$ cat config.mk
export PLATFORM = ihp-sg13g2
export DESIGN_NAME = ccu
export DESIGN_NICKNAME = d
export VERILOG_FILES = /design/src/rtl/ccu.sv
export SDC_FILE = /design/constraint.sdc
export NUM_CORES = 1
export LEC_CHECK = 0
export BUFFER_PORTS_ARGS = -buffer_cell sg13g2_buf_2
export CAP_MARGIN = 10
export CORE_MARGIN = 22
export CORE_UTILIZATION = 54
export CTS_CLUSTER_SIZE = 6
export DETAILED_ROUTE_END_ITERATION = 8
export PLACE_DENSITY = 0.92
export SLEW_MARGIN = 10
export SYNTH_ARGS = -nofsm -noshare
export SYNTH_HDL_FRONTEND = slang
export SYNTH_SLANG_ARGS = --single-unit
$ cat constraint.sdc
create_clock -name clk -period 1.84 [get_ports clk]
set_input_delay 0.184 -clock clk [delete_from_list [all_inputs] [get_ports clk]]
set_output_delay 0.184 -clock clk [all_outputs]
set_load 0.05 [all_outputs]
$ cat src/rtl/ccu.sv
// Central control unit: multi-cycle FETCH/DECODE/EXEC/MEM/WB sequencer
// with memory-ack timeouts, sticky trap state and retired-instruction count.
module ccu #(
    parameter int unsigned TIMEOUT = 255
) (
    input  logic        clk,
    input  logic        rst,
    input  logic        ccu_i_imem_ack,
    input  logic        ccu_i_dmem_ack,
    input  logic        ccu_i_is_load,
    input  logic        ccu_i_is_store,
    input  logic        ccu_i_is_jump,
    input  logic        ccu_i_rd_we,
    input  logic        ccu_i_illegal,
    input  logic        ccu_i_branch_taken,
    output logic        ccu_o_imem_req,
    output logic        ccu_o_ir_we,
    output logic        ccu_o_exu_en,
    output logic        ccu_o_dmem_req,
    output logic        ccu_o_dmem_we,
    output logic        ccu_o_rf_we,
    output logic        ccu_o_pc_we,
    output logic        ccu_o_pc_sel,
    output logic [2:0]  ccu_o_state,
    output logic        ccu_o_trap,
    output logic [1:0]  ccu_o_trap_cause,
    output logic [31:0] ccu_o_instret
);

    typedef enum logic [2:0] {
        S_FETCH  = 3'd0,
        S_DECODE = 3'd1,
        S_EXEC   = 3'd2,
        S_MEM    = 3'd3,
        S_WB     = 3'd4,
        S_TRAP   = 3'd5
    } state_t;

    localparam logic [7:0] WAIT_LAST = 8'(TIMEOUT - 1);

    state_t      state_q, state_d;
    logic [7:0]  wait_q, wait_d;
    logic [1:0]  cause_q, cause_d;
    logic        run_q;
    logic        redir_q;
    logic        store_q;
    logic [31:0] instret_q;
    logic        exec_cyc;
    logic        wb_cyc;

    // State, wait counter, cause and run flag registers
    always_ff @(posedge clk or negedge rst) begin
        if (!rst) begin
            state_q <= S_FETCH;
            wait_q  <= 8'd0;
            cause_q <= 2'd0;
            run_q   <= 1'b0;
        end else begin
            state_q <= state_d;
            wait_q  <= wait_d;
            cause_q <= cause_d;
            run_q   <= 1'b1;
        end
    end

    // Capture redirect and store class in EXEC, count retirements in WB
    always_ff @(posedge clk or negedge rst) begin
        if (!rst) begin
            redir_q   <= 1'b0;
            store_q   <= 1'b0;
            instret_q <= 32'd0;
        end else begin
            if (exec_cyc) begin
                redir_q <= ccu_i_branch_taken | ccu_i_is_jump;
                store_q <= ccu_i_is_store;
            end
            if (wb_cyc) begin
                instret_q <= instret_q + 32'd1;
            end
        end
    end

    // Next-state, wait counter and strobe decode
    always_comb begin
        state_d        = state_q;
        wait_d         = wait_q;
        cause_d        = cause_q;
        exec_cyc       = 1'b0;
        wb_cyc         = 1'b0;
        ccu_o_imem_req = 1'b0;
        ccu_o_ir_we    = 1'b0;
        ccu_o_exu_en   = 1'b0;
        ccu_o_dmem_req = 1'b0;
        ccu_o_dmem_we  = 1'b0;
        ccu_o_rf_we    = 1'b0;
        ccu_o_pc_we    = 1'b0;
        ccu_o_pc_sel   = 1'b0;
        ccu_o_trap     = 1'b0;
        case (state_q)
            S_FETCH: begin
                if (run_q) begin
                    ccu_o_imem_req = 1'b1;
                    if (ccu_i_imem_ack) begin
                        ccu_o_ir_we = 1'b1;
                        state_d     = S_DECODE;
                        wait_d      = 8'd0;
                    end else if (wait_q == WAIT_LAST) begin
                        state_d = S_TRAP;
                        cause_d = 2'd2;
                    end else begin
                        wait_d = wait_q + 8'd1;
                    end
                end
            end
            S_DECODE: begin
                if (ccu_i_illegal) begin
                    state_d = S_TRAP;
                    cause_d = 2'd1;
                end else begin
                    state_d = S_EXEC;
                end
            end
            S_EXEC: begin
                exec_cyc     = 1'b1;
                ccu_o_exu_en = 1'b1;
                wait_d       = 8'd0;
                if (ccu_i_is_load | ccu_i_is_store) begin
                    state_d = S_MEM;
                end else begin
                    state_d = S_WB;
                end
            end
            S_MEM: begin
                ccu_o_dmem_req = 1'b1;
                ccu_o_dmem_we  = store_q;
                if (ccu_i_dmem_ack) begin
                    state_d = S_WB;
                end else if (wait_q == WAIT_LAST) begin
                    state_d = S_TRAP;
                    cause_d = 2'd3;
                end else begin
                    wait_d = wait_q + 8'd1;
                end
            end
            S_WB: begin
                wb_cyc       = 1'b1;
                ccu_o_pc_we  = 1'b1;
                ccu_o_rf_we  = ccu_i_rd_we;
                ccu_o_pc_sel = redir_q;
                wait_d       = 8'd0;
                state_d      = S_FETCH;
            end
            S_TRAP: begin
                ccu_o_trap = 1'b1;
            end
            default: begin
                state_d = S_TRAP;
                cause_d = 2'd0;
            end
        endcase
    end

    assign ccu_o_state      = state_q;
    assign ccu_o_trap_cause = cause_q;
    assign ccu_o_instret    = instret_q;

endmodule

==> results of run 1 <==
==> cells by family after synthesis <==
group | Yosys count | synth area share, %
DFF | 48 | 54.9
muxes | 2 | 0.847
buffers and inverters | 16 | 2.37
xor gates and xnor gates | 37 | 12.5
and+or+nand+nor | 106 | 23.3
AOI/OAI and AO/OA | 26 | 5.89
other | 1 | 0.169
==> flip-flops by register name, indices dropped and copies added (netlist names) <==
register,flops
ccu_o_instret,32
ccu_o_state,3
ccu_o_trap_cause,2
redir_q,1
run_q,1
store_q,1
wait_q,8
==> cell usage in the layout (no fill, tap or decap), types with 6 or more instances in the layout <==
cell / n
buf_2: 55
dfrbpq_1: 48
xnor2_1: 26
nand2_1: 21
nor2_1: 17
buf_1: 16
o21ai_1: 15
nand3_1: 13
inv_1: 12
nor3_1: 12
nand4_1: 11
xor2_1: 11
and2_1: 9
buf_4: 9
and4_1: 6
a21oi_1: 6
==> worst max-delay path, delay by kind of cell (launching register included) <==
| family | cells | cell delay (ps) |
|---|---|---|
| and+or+nand+nor | 2 | 440 |
| buffers and inverters | 3 | 430 |
| DFF | 1 | 220 |
==> through the flow <==
stage          setup slack [ps]  cells  utilization, %
3_5_place_dp                383    303            63.0
2_1_floorplan               135    236               -
5_1_grt                     209    312            64.7
4_1_cts                     342    312            64.7
3_3_place_gp                468    303            63.0
6_report                    340    312            64.7
==> cell type report <==
class	instances	area, sq um
Clock buffer	9	131
Fill cell	365	2730
Inverter	12	65.3
Multi-Input combinational cell	171	1820
Sequential cell	48	2350
Tie cell	1	7.26
Timing Repair Buffer	71	615
==> power by group through the flow <==
| stage | registers [mW] | logic, mW | clock network (mW) |
|---|---|---|---|
| after floorplan | 1.82 | 0.422 | 0 |
| after global placement | 1.68 | 0.781 | 0 |
| after detailed placement | 1.69 | 0.785 | 0 |
| after CTS | 1.67 | 0.789 | 0.398 |
| after global routing | 1.68 | 0.855 | 0.438 |
| final | 1.67 | 0.788 | 0.391 |
==> routing by layer <==
| layer | global-route usage [%] | vias to the layer above | part of all wire [%] |
|---|---|---|---|
| Metal1 | - | 999 | - |
| Metal2 | 15.8 | 867 | 56 |
| Metal3 | 9.40 | 16 | 43 |
| Metal4 | 0 | 0 | 0.73 |
| Metal5 | 0 | - | 0 |
==> worst min path at each step <==
stage                                       start                            end  slack (ps)  cells past startpoint
floorplan                                     rst   ccu_o_instret[0]$_DFFE_PN0P_         280                      0
global placement     ccu_o_instret[9]$_DFFE_PN0P_   ccu_o_instret[9]$_DFFE_PN0P_         280                      1
detailed placement  ccu_o_instret[19]$_DFFE_PN0P_  ccu_o_instret[19]$_DFFE_PN0P_         280                      1
CTS                                ccu_i_is_store            store_q$_DFFE_PN0P_         160                      2
global route                        ccu_i_is_jump            redir_q$_DFFE_PN0P_         150                      3
finish                             ccu_i_is_store            store_q$_DFFE_PN0P_         170                      2
==> flow_metrics.env, run 1 <==
export IMPL_nets=324
export IMPL_grt_pass1_vias=1892
export IMPL_p_seq_share_pct=58.6
export IMPL_n_antenna_cell=0
export IMPL_cp_slowest_stage_delay_ps=280
export IMPL_finalMaxSlewViolations=0
export IMPL_yosys_top_cells_area="dfrbpq_1 (55%), xnor2_1 (8.8%), xor2_1 (3.7%)"
export IMPL_drt_metal2_wl_microns=4260
export IMPL_io_pins=56
export IMPL_route_metal4_wl_microns=55
export IMPL_finalSetupViolCount=0
export IMPL_startpoint_type="flop"
export IMPL_chipWidth_microns=133
export IMPL_cts_hold_buf=0
export IMPL_grt_ovfl_total=0
export IMPL_intPower_mw=2.01
export IMPL_coreArea_sq_mm=0.00772
export IMPL_fp_row_count=23
export IMPL_cts_tree="done"
export IMPL_rr_worst_depth=5
export IMPL_clock_sinks=48
export IMPL_synthFlopType="dfrbpq_1"
export IMPL_fin_crit_ps=1500
export IMPL_tap_cells=0
export IMPL_synth_most_common_cell="dfrbpq_1"
export IMPL_grt_total_usage_pct=6.11
export IMPL_synthDistinctLibCells=29
export IMPL_rsz0062_at_grt="no"
export IMPL_syn_inst=236
export IMPL_critPathMaxFanout=8
export IMPL_grt_first_pass_wirelength_microns=12100
export IMPL_reg2reg_slack_ps=380
export IMPL_antenna_found_initial=0
export IMPL_wl_metal3_microns=3250
export IMPL_cp_required_ps=1660
export IMPL_gp_congestion=0.517
export IMPL_status="complete, no violations"
export IMPL_combinationalPowerShare_pct=27.7
export IMPL_syn_nets=246
export IMPL_cts_buffers_inserted=9
export IMPL_worstSetupEndpointType="primary output"
export IMPL_clk_pin_slew_worst_paths_ps=50
export IMPL_fmax_mhz=667
export IMPL_path_class="reg2out"
export IMPL_yosysSeqAreaShare_pct=54.9
export IMPL_period_share_pct=81.5
export IMPL_timing_rr_end="ccu_o_instret[31]$_DFFE_PN0P_"
export IMPL_max_slew_margin_pct=83.3
export IMPL_ys_ff_latch=48
export IMPL_dieArea_sq_mm=0.0177
export IMPL_synth_common_cells="dfrbpq_1 (48), xnor2_1 (26), nand2_1 (21), nor2_1 (17), o21ai_1 (15)"
export IMPL_cts_max_level=3
export IMPL_synth_area_per_cell_sq_um=18.2
export IMPL_hp_class="in2reg"
export IMPL_cp_slowest_cell="nor2_1"
export IMPL_crit_start="ccu_o_state[2]$_DFFE_PN0P_"
export IMPL_crit_arrival_ps=1320
export IMPL_fin_tns_setup_ps=0
export IMPL_hold_viol_final=0
export IMPL_ctsResizeCount=0
export IMPL_routed_wl_microns=7570
export IMPL_crit_path_cell_trace="buf_1 > inv_1 > nor2_1 > and2_1 > buf_2"
export IMPL_drv_fanout=0
export IMPL_viasPerCell=6.03
export IMPL_powerDensity_mw_per_mm2=570
export IMPL_dpl_cell_area_sq_mm=0.00486
export IMPL_cap_violations=0
export IMPL_wl_per_cell_microns=24.3
export IMPL_drtPass1Iterations=4
export IMPL_start_util_pct=55.5
export IMPL_clock_skew_ps=4.97
export IMPL_cts_root_buf="buf_4"
export IMPL_whs_ps=165
export IMPL_areaGrowthSynthToFinish_pct=16.6
export IMPL_insertion_delay_ps=230
export IMPL_leakagePower_nw=200
export IMPL_synthesis_area_sq_mm=0.00428
export IMPL_finalPower_mw=2.85
export IMPL_switching_share_pct=29.5
export IMPL_worstSetupEndpoint="ccu_o_rf_we"
export IMPL_ir_drop_v=0.0112
export IMPL_antenna_left=0
export IMPL_dp_final_hpwl_microns=6150
export IMPL_design_area_sq_mm=0.00499
export IMPL_ys_warn_count=1
export IMPL_r2r_start="ccu_o_instret[17]$_DFFE_PN0P_"
export IMPL_synth_top_area_share_pct=54.9
export IMPL_p_sw_mw=0.841
export IMPL_synth_largest_area_cell="dfrbpq_1"
export IMPL_portBuffers=55
export IMPL_postCtsSetupBuffers=0
export IMPL_die_h_microns=133
export IMPL_drt_iter0_markers=89
export IMPL_grt_max_degree=9
export IMPL_drcViolationCount=0
export IMPL_p_clk_share_pct=13.7
export IMPL_drive_above_1_share_pct=21.8
export IMPL_vias=1882
export IMPL_tightest_slew_ps=419
export IMPL_cts_buffer_depth=2
Power figures use the tool's default switching activity.
==> run 2: changes to the inputs <==
==> constraint.sdc (replaced) <==
create_clock -name clk -period 1.45 [get_ports clk]
set_input_delay 0.145 -clock clk [delete_from_list [all_inputs] [get_ports clk]]
set_output_delay 0.145 -clock clk [all_outputs]
set_load 0.05 [all_outputs]
==> flow_metrics.env, run 2 (synthesized netlist as in run 1, its figures left out) <==
export IMPL_grt_total_usage_pct=6.62
export IMPL_fillers=352
export IMPL_insertion_delay_ps=240
export IMPL_fp_row_count=23
export IMPL_grt_pass1_vias=2017
export IMPL_antenna_found_initial=0
export IMPL_tightest_slew_ps=267
export IMPL_final_cells=330
export IMPL_clock_sinks=48
export IMPL_fin_tns_setup_ps=0
export IMPL_nets=336
export IMPL_cts_hold_buf=0
export IMPL_cts_buffers_inserted=9
export IMPL_finalPower_mw=3.77
export IMPL_postLayoutCoreUtil_pct=66.9
export IMPL_dp_cells=304
export IMPL_cp_required_ps=1570
export IMPL_areaGrowthSynthToFinish_pct=20.6
export IMPL_coreArea_sq_mm=0.00772
export IMPL_busiest_layer="Metal2"
export IMPL_finalSetupViolCount=0
export IMPL_multi_input_area_sq_mm=0.00185
export IMPL_final_common_cell="buf_2"
export IMPL_cts_buffer_depth=2
export IMPL_final_cell_mix="buf_2 (59), dfrbpq_1 (43), buf_1 (30), xnor2_1 (26), nand2_1 (21)"
export IMPL_routed_wl_microns=8310
export IMPL_cts_root_buf="buf_4"
export IMPL_viasPerCell=6.04
export IMPL_drive_above_1_share_pct=24.5
export IMPL_crit_arrival_ps=1510
export IMPL_drtPass1Iterations=4
export IMPL_seq_area_sq_mm=0.00236
export IMPL_cap_violations=0
export IMPL_powerDensity_mw_per_mm2=730
export IMPL_grt_ovfl_total=0
export IMPL_startpoint_type="flop"
export IMPL_crit_buf_inv=1
export IMPL_io_pins=56
export IMPL_hp_class="in2reg"
export IMPL_tap_cells=0
export IMPL_critPathMostFrequentCell="nand4_1"
export IMPL_worstSetupEndpointType="flop"
export IMPL_die_h_microns=133
export IMPL_dp_final_hpwl_microns=6490
export IMPL_antenna_left=0
export IMPL_drcViolationCount=0
export IMPL_drv_fanout=0
export IMPL_fin_crit_ps=1390
export IMPL_hold_depth=2
export IMPL_grt_max_degree=9
export IMPL_use_metal2_pct=18.5
export IMPL_crit_family="simple AND/OR/NAND/NOR gates"
export IMPL_crit_path_cell_trace="and4_1 > nand4_1 > nor4_2 > buf_2 > nand4_1 > xnor2_1"
export IMPL_cts_tree="done"
export IMPL_pre_cts_slack_ps=26.5
export IMPL_cts_max_level=3
export IMPL_finalMaxSlewViolations=0
export IMPL_clk_pin_slew_worst_paths_ps=50
export IMPL_n_antenna_cell=0
export IMPL_path_class="reg2reg"
export IMPL_ir_drop_v=0.00841
export IMPL_path_depth=6
export IMPL_wl_per_cell_microns=25.2
export IMPL_clock_skew_ps=10.9
export IMPL_gr_usage_metal4_pct=0.291
export IMPL_portBuffers=55
export IMPL_worst_slack_ps=58.0
export IMPL_chipWidth_microns=133
export IMPL_vias=1993
export IMPL_dieArea_sq_mm=0.0177
export IMPL_hold_viol_final=0
export IMPL_grt_first_pass_wirelength_microns=13100
export IMPL_cp_slowest_stage_delay_ps=230
export IMPL_period_share_pct=96.0
export IMPL_critPathMaxFanout=6
export IMPL_largest_reg_flops=32
export IMPL_grtUsagemetal3_pct=8.94
export IMPL_start_util_pct=55.5
export IMPL_leakagePower_nw=192
export IMPL_max_slew_margin_pct=89.4
export IMPL_fmax_mhz=718
export IMPL_status="complete, no violations"
export IMPL_drt_iter0_markers=124
export IMPL_cp_slowest_cell="dfrbpq_2"
export IMPL_rr_worst_depth=6
export IMPL_gp_congestion=0.537
run 2: report_power, final:
part	switching, mW	internal, mW
registers	0.115	2.03
clock network	0.292	0.274
logic	0.731	0.334
total	1.14	2.63
run 2: layout make-up:
cell class,instances,area share (%)
multi-input cells,171,35.8
inverters,12,1.26
repair buffers,83,13.7
flip-flops and latches,48,45.7
clock buffers,15,3.37
tie cells,1,0.140
run 2: worst paths after layout:
path | start | slack [ps] | end
setup / recovery | ccu_o_instret[1]$_DFFE_PN0P_ | 60 | ccu_o_instret[25]$_DFFE_PN0P_
hold / removal | ccu_i_is_store | 100 | store_q$_DFFE_PN0P_
setup reg to reg | ccu_o_instret[1]$_DFFE_PN0P_ | 60 | ccu_o_instret[25]$_DFFE_PN0P_
hold reg to reg | ccu_o_instret[11]$_DFFE_PN0P_ | 290 | ccu_o_instret[11]$_DFFE_PN0P_
max in group asynchronous | rst | 850 | wait_q[5]$_DFFE_PN0P_
min in group asynchronous | rst | 110 | run_q$_DFF_PN0_
run 2: layer usage:
metal | routed length (microns) | vias to the layer above
Metal1 | - | 1039
Metal2 | 4650 | 877
Metal3 | 3210 | 77
Metal4 | 453 | 0
Metal5 | 0 | -
run 2: through the flow:
stage	hold WS, ps	cell area [sq um]
finish	102	5170
global placement	269	4900
CTS	92.3	5070
detailed placement	280	4900
floorplan	242	4310
global route	88.6	5170
run 2: timing repair:
action | 4_1_cts | 5_1_grt
setup buffers | 0 | 11
gates resized for setup | 0 | 1
endpoints found under the setup margin | 0 | 10
endpoints found under the hold margin | 0 | 0
==> run 3: changes to the inputs <==
--- a/config.mk
+++ b/config.mk
@@ -7,11 +7,14 @@
 export LEC_CHECK = 0
 export BUFFER_PORTS_ARGS = -buffer_cell sg13g2_buf_2
 export CAP_MARGIN = 10
+export CELL_PAD_IN_SITES_DETAIL_PLACEMENT = 2
+export CELL_PAD_IN_SITES_GLOBAL_PLACEMENT = 2
 export CORE_MARGIN = 22
-export CORE_UTILIZATION = 54
+export CORE_UTILIZATION = 37
+export CTS_BUF_LIST = sg13g2_buf_8
 export CTS_CLUSTER_SIZE = 6
 export DETAILED_ROUTE_END_ITERATION = 8
-export PLACE_DENSITY = 0.92
+export PLACE_DENSITY = 0.93
 export SLEW_MARGIN = 10
 export SYNTH_ARGS = -nofsm -noshare
 export SYNTH_HDL_FRONTEND = slang
==> flow_metrics.env, run 3 (synthesized netlist as in run 1, its figures left out) <==
export IMPL_status="complete, no violations"
export IMPL_powerDensity_mw_per_mm2=771
export IMPL_final_cells=334
export IMPL_drtPass1Iterations=4
export IMPL_worstSetupEndpointType="flop"
export IMPL_fin_crit_ps=1440
export IMPL_die_h_microns=152
export IMPL_rsz0062_at_grt="yes"
export IMPL_worst_slack_ps=9.26
export IMPL_cts_max_level=3
export IMPL_drt_iter0_markers=124
export IMPL_coreArea_sq_mm=0.0114
export IMPL_fp_row_count=28
export IMPL_cts_buffer_depth=2
export IMPL_drv_fanout=0
export IMPL_tap_cells=0
export IMPL_cts_tree="done"
export IMPL_dp_final_hpwl_microns=7540
export IMPL_design_area_sq_mm=0.00528
export IMPL_grt_ovfl_total=0
export IMPL_leakagePower_nw=403
export IMPL_cts_root_buf="buf_8"
export IMPL_dieArea_sq_mm=0.0230
export IMPL_fmax_mhz=694
export IMPL_dpl_cell_area_sq_mm=0.00493
export IMPL_routed_wl_microns=10900
export IMPL_tightest_slew_ps=294
export IMPL_max_slew_margin_pct=88.3
export IMPL_grt_first_pass_wirelength_microns=15900
export IMPL_n_antenna_cell=0
export IMPL_postLayoutCoreUtil_pct=46.4
export IMPL_hp_class="in2reg"
export IMPL_final_cell_mix="buf_2 (59), dfrbpq_1 (43), buf_1 (27), xnor2_1 (26), nand2_1 (21)"
export IMPL_antenna_found_initial=0
export IMPL_dp_cells=307
export IMPL_antenna_left=0
export IMPL_critPathMaxFanout=4
export IMPL_finalPower_mw=4.07
export IMPL_cap_violations=0
export IMPL_clock_skew_ps=5.50
export IMPL_crit_arrival_ps=1490
export IMPL_largest_reg_flops=32
export IMPL_areaGrowthSynthToFinish_pct=23.3
export IMPL_startpoint_type="flop"
export IMPL_cts_hold_buf=0
export IMPL_wl_per_cell_microns=32.5
export IMPL_portBuffers=55
export IMPL_chipWidth_microns=152
export IMPL_path_class="reg2reg"
export IMPL_grt_total_usage_pct=6.11
export IMPL_hold_viol_final=0
export IMPL_nets=340
export IMPL_clock_sinks=48
export IMPL_period_share_pct=99.4
export IMPL_finalSetupViolCount=0
export IMPL_grt_max_degree=9
export IMPL_finalMaxSlewViolations=0
export IMPL_final_common_cell="buf_2"
export IMPL_insertion_delay_ps=180
export IMPL_drcViolationCount=0
export IMPL_ir_drop_v=0.00746
export IMPL_vias=2089
export IMPL_start_util_pct=37.6
export IMPL_fillers=743
export IMPL_gp_congestion=0.532
export IMPL_pre_cts_slack_ps=-34.8
export IMPL_io_pins=56
export IMPL_drive_above_1_share_pct=24.6
export IMPL_clk_pin_slew_worst_paths_ps=30
export IMPL_cp_required_ps=1500
export IMPL_grt_pass1_vias=2221
export IMPL_viasPerCell=6.25
export IMPL_cts_buffers_inserted=9
[run 3: changes by cell type in the layout (fill, tap and decap cells not counted)]
cell,previous run,this run
buf_8,0,10
buf_1,30,27
buf_4,9,0
inv_1,12,18
[run 3: cell type report]
type	count	area [sq um]	area share, %
Sequential cell	48	2360	44.7
Multi-Input combinational cell	171	1850	35.0
Timing Repair Buffer	87	755	14.3
Clock buffer	9	212	4.02
Inverter	12	65.3	1.24
Clock inverter	6	32.7	0.618
Tie cell	1	7.26	0.137
[run 3: final timing paths]
kind	start	end	slack (ps)	depth (start not counted)
setup / recovery	ccu_o_instret[3]$_DFFE_PN0P_	ccu_o_instret[19]$_DFFE_PN0P_	9	7
hold / removal	ccu_i_is_store	store_q$_DFFE_PN0P_	180	2
setup reg to reg	ccu_o_instret[3]$_DFFE_PN0P_	ccu_o_instret[19]$_DFFE_PN0P_	9	7
hold reg to reg	ccu_o_instret[31]$_DFFE_PN0P_	ccu_o_instret[31]$_DFFE_PN0P_	290	1
max in group asynchronous	rst	ccu_o_instret[1]$_DFFE_PN0P_	760	3
min in group asynchronous	rst	ccu_o_instret[29]$_DFFE_PN0P_	220	1
[run 3: report_power, final]
part	internal, mW	total [mW]	switching (mW)
Sequential	2.03	2.14	0.108
Clock	0.470	0.827	0.357
Combinational	0.336	1.11	0.772
Total	2.84	4.07	1.24
[run 3: repair_timing]
item                       CTS  global route
pin swaps                    2             3
setup buffers                1            11
resized for setup            0             2
setup endpoints to repair    2            11
[run 3: through the flow]
step                hold WS [ps]  setup TNS [ps]
floorplan                    242               0
global placement             274               0
detailed placement           283           -43.8
CTS                          171               0
global route                 167            -362
finish                       177               0
[run 3: routing by layer]
metal   global-route usage (%)  vias up  wire, microns
Metal5                       0        -              2
Metal4                       0        2            192
Metal3                    8.00       36           3840
Metal2                    17.7     1004           6810
Metal1                       -     1047              -
[run 3: worst max-delay path: stages, from the launching register on]
cell and delay [ps]:
dfrbpq_2 200, and4_1 180, nand4_1 230, buf_1 140, nor4_2 170, buf_2 130, nand4_1 120, xnor2_1 140
